--- config.mk ---
export PLATFORM = asap7
export DESIGN_NAME = operand_forward_unit
export DESIGN_NICKNAME = d
export VERILOG_FILES = /design/src/rtl/fwd_pkg.sv /design/src/rtl/fwd_select.sv /design/src/rtl/operand_forward_unit.sv
export SDC_FILE = /design/constraint.sdc
export NUM_CORES = 1
export LEC_CHECK = 0
export ABC_CLOCK_PERIOD_IN_PS = 500
export BUFFER_PORTS_ARGS = -buffer_cell BUFx2_ASAP7_75t_R
export CAP_MARGIN = 10
export CORE_MARGIN = 1
export CORE_UTILIZATION = 52
export CORNER = WC
export CTS_BUF_LIST = BUFx4_ASAP7_75t_R BUFx8_ASAP7_75t_R
export CTS_CLUSTER_DIAMETER = 5
export CTS_CLUSTER_SIZE = 28
export DETAILED_ROUTE_END_ITERATION = 12
export PLACE_DENSITY = 0.85
export SLEW_MARGIN = 20
export SYNTH_ARGS = -nofsm -noshare
export SYNTH_HDL_FRONTEND = slang
export SYNTH_SLANG_ARGS = --single-unit
--- constraint.sdc ---
# times in ps, capacitances in fF
create_clock -name clk -period 500 [get_ports clk]
set_input_delay 50 -clock clk [delete_from_list [all_inputs] [get_ports clk]]
set_output_delay 50 -clock clk [all_outputs]
set_load 0.5 [all_outputs]
--- src/rtl/fwd_pkg.sv ---
// -----------------------------------------------------------------------------
// fwd_pkg
// Shared definitions for the operand forwarding unit.
//   - SRC_* : 2-bit codes reported on opnd_src (where an operand came from)
//   - fwd_state_t : interlock FSM state encoding
// -----------------------------------------------------------------------------
package fwd_pkg;

   localparam logic [1:0] SRC_RF  = 2'd0;
   localparam logic [1:0] SRC_EX  = 2'd1;
   localparam logic [1:0] SRC_MEM = 2'd2;
   localparam logic [1:0] SRC_WB  = 2'd3;

   typedef enum logic [0:0] {
      ST_RUN   = 1'b0,
      ST_STALL = 1'b1
   } fwd_state_t;

endpackage

--- src/rtl/fwd_select.sv ---
// -----------------------------------------------------------------------------
// fwd_select
// Purely combinational forwarding selector for one source operand.
// Finds the youngest in-flight producer of rs_addr (EX > MEM > WB) and
// returns its value, or the register-file value if none matches.
// Ports:
//   id_valid, rs_used, rs_addr, rs_data : ID-stage operand request
//   ex_* / mem_* / wb_*                 : pipeline stage attributes/results
//   fwd_data : resolved operand value
//   fwd_src  : SRC_RF / SRC_EX / SRC_MEM / SRC_WB
//   load_use : operand depends on a load still in EX (cannot forward)
// -----------------------------------------------------------------------------
module fwd_select
   import fwd_pkg::*;
#(
   parameter int XLEN   = 32,
   parameter int REG_AW = 5
) (
   input  logic              id_valid,
   input  logic              rs_used,
   input  logic [REG_AW-1:0] rs_addr,
   input  logic [XLEN-1:0]   rs_data,
   input  logic              ex_valid,
   input  logic              ex_wen,
   input  logic              ex_is_load,
   input  logic              ex_is_link,
   input  logic [REG_AW-1:0] ex_rd,
   input  logic [XLEN-1:0]   ex_alu,
   input  logic [XLEN-1:0]   ex_pc4,
   input  logic              mem_valid,
   input  logic              mem_wen,
   input  logic              mem_is_load,
   input  logic              mem_is_link,
   input  logic [REG_AW-1:0] mem_rd,
   input  logic [XLEN-1:0]   mem_alu,
   input  logic [XLEN-1:0]   mem_rdata,
   input  logic [XLEN-1:0]   mem_pc4,
   input  logic              wb_valid,
   input  logic              wb_wen,
   input  logic [REG_AW-1:0] wb_rd,
   input  logic [XLEN-1:0]   wb_data,
   output logic [XLEN-1:0]   fwd_data,
   output logic [1:0]        fwd_src,
   output logic              load_use
);

   // x0 is excluded here once; a stage rd equal to a non-zero rs is then
   // non-zero too, so the per-stage checks need no separate rd != 0 term.
   logic rs_live;
   logic ex_hit;
   logic mem_hit;
   logic wb_hit;

   assign rs_live = id_valid & rs_used & (rs_addr != '0);
   assign ex_hit  = rs_live & ex_valid  & ex_wen  & (ex_rd  == rs_addr);
   assign mem_hit = rs_live & mem_valid & mem_wen & (mem_rd == rs_addr);
   assign wb_hit  = rs_live & wb_valid  & wb_wen  & (wb_rd  == rs_addr);

   always_comb begin
      fwd_data = rs_data;
      fwd_src  = SRC_RF;
      load_use = 1'b0;
      if (ex_hit) begin
         // A load in EX has no data yet; flag it so the top stalls instead.
         fwd_src  = SRC_EX;
         fwd_data = ex_is_link ? ex_pc4 : ex_alu;
         load_use = ex_is_load;
      end else if (mem_hit) begin
         fwd_src  = SRC_MEM;
         fwd_data = mem_is_load ? mem_rdata : (mem_is_link ? mem_pc4 : mem_alu);
      end else if (wb_hit) begin
         fwd_src  = SRC_WB;
         fwd_data = wb_data;
      end
   end

endmodule

--- src/rtl/operand_forward_unit.sv ---
// -----------------------------------------------------------------------------
// operand_forward_unit
// Operand forwarding and load-use interlock at the ID/EX boundary.
// Each of NSRC register-file operands is replaced by the youngest in-flight
// result (EX > MEM > WB) and registered into EX. A consumer of a load still
// in EX stalls the front end for exactly LOAD_LAT cycles.
// Ports:
//   clk, reset          : clock, synchronous active-high reset
//   flush               : redirect; kills the ID instruction, cancels stalls
//   id_valid/id_rs_*    : ID operand requests (operand i at slice i)
//   ex_*/mem_*/wb_*     : pipeline stage producers
//   stall               : combinational hold of PC and IF/ID
//   opnd/opnd_src       : registered resolved operands and their sources
//   opnd_valid          : registered EX valid (0 = bubble)
// -----------------------------------------------------------------------------
module operand_forward_unit
   import fwd_pkg::*;
#(
   parameter int XLEN     = 32,
   parameter int NSRC     = 2,
   parameter int REG_AW   = 5,
   parameter int LOAD_LAT = 1
) (
   input  logic                   clk,
   input  logic                   reset,
   input  logic                   flush,
   input  logic                   id_valid,
   input  logic [NSRC*REG_AW-1:0] id_rs_addr,
   input  logic [NSRC-1:0]        id_rs_used,
   input  logic [NSRC*XLEN-1:0]   id_rs_data,
   input  logic                   ex_valid,
   input  logic                   ex_wen,
   input  logic                   ex_is_load,
   input  logic                   ex_is_link,
   input  logic [REG_AW-1:0]      ex_rd,
   input  logic [XLEN-1:0]        ex_alu,
   input  logic [XLEN-1:0]        ex_pc4,
   input  logic                   mem_valid,
   input  logic                   mem_wen,
   input  logic                   mem_is_load,
   input  logic                   mem_is_link,
   input  logic [REG_AW-1:0]      mem_rd,
   input  logic [XLEN-1:0]        mem_alu,
   input  logic [XLEN-1:0]        mem_rdata,
   input  logic [XLEN-1:0]        mem_pc4,
   input  logic                   wb_valid,
   input  logic                   wb_wen,
   input  logic [REG_AW-1:0]      wb_rd,
   input  logic [XLEN-1:0]        wb_data,
   output logic                   stall,
   output logic [NSRC*XLEN-1:0]   opnd,
   output logic [NSRC*2-1:0]      opnd_src,
   output logic                   opnd_valid
);

   // Counter must be at least one bit wide even when LOAD_LAT is 1.
   localparam int CNT_W = (LOAD_LAT > 1) ? $clog2(LOAD_LAT) : 1;

   logic [NSRC*XLEN-1:0] res_opnd;
   logic [NSRC*2-1:0]    res_src;
   logic [NSRC-1:0]      res_lu;
   logic                 hz;

   fwd_state_t           state_reg;
   logic [CNT_W-1:0]     cnt_reg;
   logic [NSRC*XLEN-1:0] opnd_reg;
   logic [NSRC*2-1:0]    opnd_src_reg;
   logic                 opnd_valid_reg;

   genvar gi;
   generate
      for (gi = 0; gi < NSRC; gi++) begin : g_sel
         fwd_select #(
            .XLEN   (XLEN),
            .REG_AW (REG_AW)
         ) u_sel (
            .id_valid    (id_valid),
            .rs_used     (id_rs_used[gi]),
            .rs_addr     (id_rs_addr[gi*REG_AW +: REG_AW]),
            .rs_data     (id_rs_data[gi*XLEN +: XLEN]),
            .ex_valid    (ex_valid),
            .ex_wen      (ex_wen),
            .ex_is_load  (ex_is_load),
            .ex_is_link  (ex_is_link),
            .ex_rd       (ex_rd),
            .ex_alu      (ex_alu),
            .ex_pc4      (ex_pc4),
            .mem_valid   (mem_valid),
            .mem_wen     (mem_wen),
            .mem_is_load (mem_is_load),
            .mem_is_link (mem_is_link),
            .mem_rd      (mem_rd),
            .mem_alu     (mem_alu),
            .mem_rdata   (mem_rdata),
            .mem_pc4     (mem_pc4),
            .wb_valid    (wb_valid),
            .wb_wen      (wb_wen),
            .wb_rd       (wb_rd),
            .wb_data     (wb_data),
            .fwd_data    (res_opnd[gi*XLEN +: XLEN]),
            .fwd_src     (res_src[gi*2 +: 2]),
            .load_use    (res_lu[gi])
         );
      end
   endgenerate

   assign hz = |res_lu;

   // Hazards only start a stall from RUN; once in STALL the counter alone
   // decides when to release. flush and reset both override.
   assign stall = ~reset & ~flush &
                  ((state_reg == ST_STALL) | ((state_reg == ST_RUN) & hz));

   always_ff @(posedge clk) begin
      if (reset) begin
         state_reg      <= ST_RUN;
         cnt_reg        <= '0;
         opnd_reg       <= '0;
         opnd_src_reg   <= '0;
         opnd_valid_reg <= 1'b0;
      end else if (flush) begin
         state_reg      <= ST_RUN;
         cnt_reg        <= '0;
         opnd_valid_reg <= 1'b0;
      end else begin
         case (state_reg)
            ST_RUN: begin
               if (hz) begin
                  // First stall cycle is this one; STALL covers the rest.
                  opnd_valid_reg <= 1'b0;
                  if (LOAD_LAT > 1) begin
                     state_reg <= ST_STALL;
                     cnt_reg   <= CNT_W'(LOAD_LAT - 2);
                  end
               end else begin
                  opnd_reg       <= res_opnd;
                  opnd_src_reg   <= res_src;
                  opnd_valid_reg <= id_valid;
               end
            end
            ST_STALL: begin
               opnd_valid_reg <= 1'b0;
               if (cnt_reg == '0) begin
                  state_reg <= ST_RUN;
               end else begin
                  cnt_reg <= cnt_reg - CNT_W'(1);
               end
            end
            default: begin
               state_reg      <= ST_RUN;
               cnt_reg        <= '0;
               opnd_valid_reg <= 1'b0;
            end
         endcase
      end
   end

   assign opnd       = opnd_reg;
   assign opnd_src   = opnd_src_reg;
   assign opnd_valid = opnd_valid_reg;

endmodule

**Word-level counts from Yosys, hierarchy flattened**

Cells that the tools add are included.

- Register bits after elaboration: 71

- Add/sub/neg operators: 1
- Equal/unequal tests: 6
- Mux-type cells: 21
- Bitwise gates (word level): 30
- Reduce and logical (&&, ||, !) cells: 6

Operator list:

| kind | number |
|---|---|
| two-way mux 32 bit | 9 |
| equality test 5 bit | 6 |
| bitwise AND 1 bit | 25 |
| two-way mux 2 bit | 6 |
| nonzero test 5 bit | 2 |
| two-way mux 1 bit | 5 |
| NOT 1 bit | 4 |
| OR reduction 2 bit | 2 |
| AND reduction 3 bit | 1 |
| OR reduction 3 bit | 1 |
| one-hot mux 1 bit (2 select lines) | 1 |
| bitwise OR 1 bit | 1 |
| subtractor 1 bit, second input constant | 1 |

**Logic depth before layout (Yosys ltp)**

Gate-level depths: netlist (run 1).

- Word-level depth: 10
- Mapped depth: 9
- Depth with buffers taken out: 6

**Modules after synthesis**

Synthesis (run 1) repeated with hierarchy kept, for this count alone.

- Cell total of the unflattened synthesis: 1395
- Area total of the unflattened synthesis: 148.731 µm²

Modules (own cells, without submodules):

| module | times used | cells each | area an instance (µm²) | sequential area each (µm²) |
|---|---|---|---|---|
| fwd_select | 2 | 511 | 51.234 | 0.000 |
| operand_forward_unit | 1 | 373 | 46.262 | 20.120 |

**Worst setup path before layout (run 1)**

OpenSTA, ideal clock, no wires.

- Kind: input to register
- Start point: input id_rs_addr[4]
- End point: register opnd_src_reg[0], in the netlist opnd_src[0]
- Library setup time: 26.8 ps
- Arrival: 420.1 ps
- Path slack: 53.1 ps
- Stages on the path: 8
- Cells stage by stage: OR5x1 NAND2x2 NOR3x2 OAI21x1 AND2x2 BUFx6f OA211x2 BUFx6f

- Cells in the longest elaborated chain, start to end: 9
- Elaborated cells on any way between the ends: 21
- Those cells by class: 3 x eq/ne; 4 x mux; 11 x bitwise; 3 x reduce/logical

Ends and longest elaborated chain:

| element | line | source |
|---|---|---|
| start, declared | operand_forward_unit.sv:28 | `input logic [NSRC*REG_AW-1:0] id_rs_addr,` |
| nonzero test 5 bit | fwd_select.sv:54 | `assign rs_live = id_valid & rs_used & (rs_addr != '0);` |
| bitwise AND 1 bit | fwd_select.sv:54 |  |
| bitwise AND 1 bit (3 in series) | fwd_select.sv:55 | `assign ex_hit = rs_live & ex_valid & ex_wen & (ex_rd == rs_addr);` |
| two-way mux 1 bit | fwd_select.sv:63 | `if (ex_hit) begin` |
| OR reduction 2 bit | operand_forward_unit.sv:107 | `assign hz = \|res_lu;` |
| NOT 1 bit (no line) | -- |  |
| AND reduction 3 bit (no line) | -- |  |
| end signal, assigned | operand_forward_unit.sv:137 | `opnd_src_reg <= res_src;` |
| end, declared | operand_forward_unit.sv:67 | `logic [NSRC*2-1:0] opnd_src_reg;` |

Parallel ways exist; a longest one is shown, timed or not.
A chain may end at the register's enable or synchronous reset.

**Final worst setup path (run 1)**

- Start point: input id_rs_addr[0]
- End point: output stall

- Cells in the longest elaborated chain, start to end: 10
- Elaborated cells on any way between the ends: 11
- Those cells by class: 1 x eq/ne; 1 x mux; 7 x bitwise; 2 x reduce/logical

Ends and longest elaborated chain:

| element | line | source |
|---|---|---|
| nonzero test 5 bit | fwd_select.sv:54 |  |
| bitwise AND 1 bit | fwd_select.sv:54 |  |
| bitwise AND 1 bit (2 in series) | fwd_select.sv:55 |  |
| bitwise AND 1 bit (*) | fwd_select.sv:55 |  |
| two-way mux 1 bit (*) | fwd_select.sv:63 |  |
| OR reduction 2 bit (*) | operand_forward_unit.sv:107 |  |
| bitwise AND 1 bit (*) | operand_forward_unit.sv:112 | `((state_reg == ST_STALL) \| ((state_reg == ST_RUN) & hz));` |
| bitwise OR 1 bit (*) | operand_forward_unit.sv:112 |  |
| bitwise AND 1 bit (*) | operand_forward_unit.sv:111 | `assign stall = ~reset & ~flush &` |
| end, declared | operand_forward_unit.sv:50 | `output logic stall,` |

Mark *: on every way between the ends. The rest lies on a longest branch, timed or not.

==> results.yml, run 1 <==
worst_setup_path:
  reg2reg_slack_ps: 315
  cp_max_fo: 5
  slowest_stage: "OR4x1"
  max_stage_delay_ps: 83
  worst_setup_path_end_kind: "output port"
  worstSetupPathType: "input port to output port"
  worstRegToRegCells: 2
  crit_top_cell: "BUFx2"
  worstPathRequired_ps: 450
  arrival_ps: 408
  r2r_end: "opnd[0]"
  start_kind: "input port"
  path_cells: "BUFx2, XOR2x2, OR4x1, NOR3x2, OAI21x1, BUFx3, OR3x1, INVx1, BUFx2"
  worstReg2RegStart: "opnd[0]"
synth:
  ys_types: 34
  synthesis.area_sq_um: 114
  postSynth.asyncResetShare: 0
  ys_warn_count: 1
  ys_seq_elements: 69
  syn_nets: 1304
  synth-main-ff-cell: "DFFHQNx1"
  synth.avg_cell_area_sq_um: 0.114
  syn_inst: 1007
  yosysSeqAreaShare: 0.176
drt:
  drtIter0Drc: 301
  wire_per_inst_um: 2.66
  wl_m4_um: 685
  wl_m3_um: 1670
  post-route-drc-count: 0
  routed_wl_um: 3840
  m2_length_um: 1180
  vias: 11400
  antenna_left: 0
  drt-pass1-iter-count: 6
  vias_per_cell: 7.92
power:
  power_per_cell_area_mw_per_mm2: 2660
  leakage_nw: 1680
  ir_drop_mv: 1.51
  pwr-share-comb: 0.406
  swShare: 0.340
  p_seq_frac: 0.374
  p_sw_uw: 129
  clkPwrFrac: 0.220
  intPower_uw: 248
layout:
  final_common_cell: "BUFx2"
  final_cell_mix: "BUFx2, INVx1, AO21x1"
  drive_above_1_share: 0.498
  area_growth_pct: 24.6
  antenna_cells: 0
  nets: 1630
  largest_reg_flops: 64
  final-instance-count-excl-fill: 1446
  n_fill_cell: 1181
  utilization: 0.661
job:
  maxCapViolCount: 0
min_path:
  hp-class: "input port to flop"
  min_path_cells: 4
  hp-start: "id_rs_data[48]"
  min_to: "opnd[48]"
timing:
  hold_viol: 0
  finalSetupTns_ps: 0
  finClkSkew_ps: 0
  finalSetupViolations: 0
  tightest_slew_ps: 243
  fmax_mhz: 2180
  rsz0062_at_grt: "false"
  slew_headroom: 0.241
  drv_slew: 0
  period_share: 0.916
  period_needed_ps: 458
grt:
  grt_pass1_wl_um: 5580
  grtUsageTotal: 0.157
  grt_pass1_vias: 10700
  grt-ovfl-total: 0
  grt_max_degree: 52
placed_design:
  io_buffers: 366
  dp_cells: 1428
  place_congestion: 0.645
  hpwl_um: 3160
cts:
  path_clk_slew_ps: 36
  cts_buffers: 9
  htree_levels: 3
  cts_tree: "built"
  insertion_delay_ps: 95
  cts_buffer_depth: 2
  cts-root-buf: "BUFx4"
  clkSinkCount: 69
die:
  core_region_area_sq_um: 216
  die_y_um: 16.8
  dieWidth_um: 16.8
  initial_core_util: 0.530
  num_rows: 54
  ioPinCount: 367
  die-area_sq_um: 283
run_status:
  status: "finished clean"
[critical path: cells and delay by family]
family                    cells  cell delay (ps)
AOI/OAI and AO/OA             1               31
buffers and inverters         4              117
and+or+nand+nor               3              161
xor gates and xnor gates      1               47
[synth_stat cells, types with 2 or more instances]
cell type,instances,area share
NAND3x1,6,0.0084
OAI22x1,26,0.033
OR2x2,32,0.024
DFFHQNx1,69,0.18
BUFx6f,10,0.013
AOI211x1,35,0.054
AND4x1,67,0.060
AND3x1,19,0.015
AOI21x1,69,0.070
OR3x1,9,0.0069
AO32x1,6,0.0061
XOR2x2,12,0.017
XNOR2x2,22,0.031
OR5x1,2,0.0020
BUFx3,17,0.013
AO21x1,70,0.054
INVx1,157,0.060
NAND2x1,53,0.041
AND2x2,39,0.030
AO31x2,16,0.033
AO211x2,10,0.020
OA21x2,26,0.023
AO221x1,32,0.041
OA211x2,67,0.068
OR4x1,35,0.031
BUFx2,79,0.050
NOR2x1,15,0.011
[final cells by class]
type / instances / area [sq um] / share of cell area
multi-input combinational: 675 / 78.7 / 0.552
tap: 108 / 3.15 / 0.0221
clock buffer: 10 / 1.02 / 0.00716
timing repair buffer: 421 / 32.2 / 0.226
clock inverter: 6 / 0.467 / 0.00327
sequential: 69 / 20.1 / 0.141
inverter: 157 / 6.88 / 0.0483
[kinds of logic (layout without fill, tap and decap cells)]
group	after synthesis	in the layout	synth area share
compound gates	358	358	0.403
xor+xnor	34	34	0.0477
buf+inv	263	594	0.136
flops	69	69	0.176
simple gates	283	283	0.238
[layer usage]
layer	global-route usage	vias to the layer above	part of all wire
M6	0	0	0
M2	0.324	5671	0.31
M1	-	4250	-
M5	0.0737	2	0.079
M3	0.294	1229	0.44
M4	0.0819	296	0.18
M7	0	-	0
[through the flow]
stage               hold WS [ps]  total power, mW  setup slack [ps]  cell area [sq um]
finish                      22.0            0.379              41.9                143
global route                17.5            0.388              35.0                143
CTS                         20.9            0.376              46.3                143
detailed placement          97.2            0.298              11.6                141
global placement            96.6            0.297              15.0                141
floorplan                   68.7            0.240              53.1                114
[worst max path at each step]
stage	startpoint	endpoint	cells after the start
6_report	id_rs_addr[0]	stall	9
5_1_grt	id_rs_addr[5]	stall	9
4_1_cts	id_rs_addr[0]	stall	9
3_5_place_dp	id_rs_addr[4]	opnd[21]	8
3_3_place_gp	id_rs_addr[4]	opnd[21]	8
2_1_floorplan	id_rs_addr[4]	opnd_src[0]	8
[power by group through the flow]
stage / Sequential (mW) / Clock [mW] / Combinational, mW
after floorplan: 0.145 / 0 / 0.0948
after global routing: 0.142 / 0.0870 / 0.159
after detailed placement: 0.146 / 0 / 0.152
after global placement: 0.146 / 0 / 0.151
final: 0.142 / 0.0834 / 0.154
after CTS: 0.142 / 0.0822 / 0.152
[what timing repair did]
item                      4_1_cts  5_1_grt
gates resized for setup         0        0
hold buffers                    2        0
hold endpoints to repair        6        0
setup buffers                   0        0
(Power assumes the default switching activity.)
==> inputs of run 2 (changes only) <==
--- a/config.mk
+++ b/config.mk
@@ -11,7 +11,7 @@
 export CORE_MARGIN = 1
 export CORE_UTILIZATION = 52
 export CORNER = WC
-export CTS_BUF_LIST = BUFx4_ASAP7_75t_R BUFx8_ASAP7_75t_R
+export CTS_BUF_LIST = BUFx2_ASAP7_75t_R
 export CTS_CLUSTER_DIAMETER = 5
 export CTS_CLUSTER_SIZE = 28
 export DETAILED_ROUTE_END_ITERATION = 12
==> results.yml, run 2 (synthesized netlist as in run 1, its figures left out) <==
run_status:
  status: "finished clean"
worst_setup_path:
  cp_max_fo: 5
  r2r_end: "opnd[2]"
  worstReg2RegStart: "opnd[2]"
  reg2reg_slack_ps: 317
  worstRegToRegCells: 2
  worst_setup_path_end_kind: "output port"
  worstSetupPathType: "input port to output port"
  arrival_ps: 409
  start_kind: "input port"
  worstPathRequired_ps: 450
drt:
  vias_per_cell: 7.81
  post-route-drc-count: 0
  wire_per_inst_um: 2.64
  vias: 11300
  drt-pass1-iter-count: 5
  routed_wl_um: 3840
  drtIter0Drc: 293
  antenna_left: 0
timing:
  finClkSkew_ps: 0
  drv_slew: 0
  tightest_slew_ps: 244
  finalSetupViolations: 0
  finalSetupTns_ps: 0
  slew_headroom: 0.239
  period_needed_ps: 459
  fmax_mhz: 2180
  hold_viol: 0
  rsz0062_at_grt: "false"
  period_share: 0.918
cts:
  cts_repair_resize_count: 0
  clkSinkCount: 69
  cts_buffers: 9
  insertion_delay_ps: 103
  htree_levels: 3
  cts-root-buf: "BUFx2"
  cts_buffer_depth: 2
  path_clk_slew_ps: 60
  cts_tree: "built"
layout:
  area_growth_pct: 24.6
  antenna_cells: 0
  final-instance-count-excl-fill: 1450
  final_common_cell: "BUFx2"
  final_cell_mix: "BUFx2, INVx1, AO21x1"
  drive_above_1_share: 0.499
  nets: 1634
  largest_reg_flops: 64
  n_fill_cell: 1182
min_path:
  min_to: "opnd[41]"
  hp-start: "id_rs_data[41]"
  min_path_cells: 4
  hp-class: "input port to flop"
grt:
  grt-ovfl-total: 0
  grt_pass1_vias: 10700
  grt_pass1_wl_um: 5580
  grt_max_degree: 52
  grtUsageTotal: 0.157
placed_design:
  dp_cells: 1428
  place_congestion: 0.645
  hpwl_um: 3160
  io_buffers: 366
power:
  ir_drop_mv: 1.38
  power_per_cell_area_mw_per_mm2: 2570
  leakage_nw: 1680
die:
  dieWidth_um: 16.8
  initial_core_util: 0.530
  num_rows: 54
  die_y_um: 16.8
  core_region_area_sq_um: 216
  die-area_sq_um: 283
  ioPinCount: 367
job:
  maxCapViolCount: 0
==> run 2: repair_timing <==
action / 4_1_cts / 5_1_grt
setup buffers: 0 / 0
hold endpoints to repair: 6 / 8
hold buffers: 2 / 4
==> run 2: worst max path at each step <==
stage                     slack, ps           from  cells after the start          end
after detailed placement         12  id_rs_addr[4]                      8     opnd[21]
after CTS                        46  id_rs_addr[0]                      9        stall
after floorplan                  53  id_rs_addr[4]                      8  opnd_src[0]
after global routing             35  id_rs_addr[5]                      9        stall
after global placement           15  id_rs_addr[4]                      8     opnd[21]
final                            41  id_rs_addr[0]                      9        stall
==> run 2: cell type report <==
| class | instances | area [sq um] | share of cell area |
|---|---|---|---|
| Inverter | 157 | 6.88 | 0.0483 |
| Timing Repair Buffer | 425 | 32.5 | 0.228 |
| Multi-Input combinational cell | 675 | 78.7 | 0.552 |
| Sequential cell | 69 | 20.1 | 0.141 |
| Clock buffer | 10 | 0.729 | 0.00511 |
| Clock inverter | 6 | 0.467 | 0.00327 |
| Tap cell | 108 | 3.15 | 0.0221 |
==> run 2: layer usage <==
layer,up-vias,wire [um],track usage
M7,-,0,0
M6,0,0,0
M5,2,303,0.0722
M4,282,700,0.0834
M3,1198,1660,0.295
M2,5587,1170,0.323
M1,4258,-,-
==> run 2: worst max-delay path, cell delays in order <==
cell,delay (ps)
BUFx2,35
XOR2x2,47
OR4x1,83
NOR3x2,33
OAI21x1,32
BUFx3,40
OR3x1,45
INVx1,15
BUFx2,27
==> run 2: power breakdown <==
| part | internal (mW) | leakage, nW | switching (mW) |
|---|---|---|---|
| logic | 0.0797 | 1470 | 0.0730 |
| registers | 0.136 | 192 | 0.00483 |
| clock network | 0.0202 | 16.5 | 0.0512 |
==> run 2: metrics by stage <==
step                setup slack, ps  hold slack, ps  total power [mW]  utilization  cell area [sq um]
floorplan                      53.1            68.7             0.240            -                114
global placement               15.0            96.6             0.297        0.653                141
detailed placement             11.6            97.2             0.298        0.653                141
CTS                            46.3            7.01             0.364        0.660                142
global route                   35.0           0.497             0.377        0.661                143
finish                         40.9            6.99             0.367        0.661                143
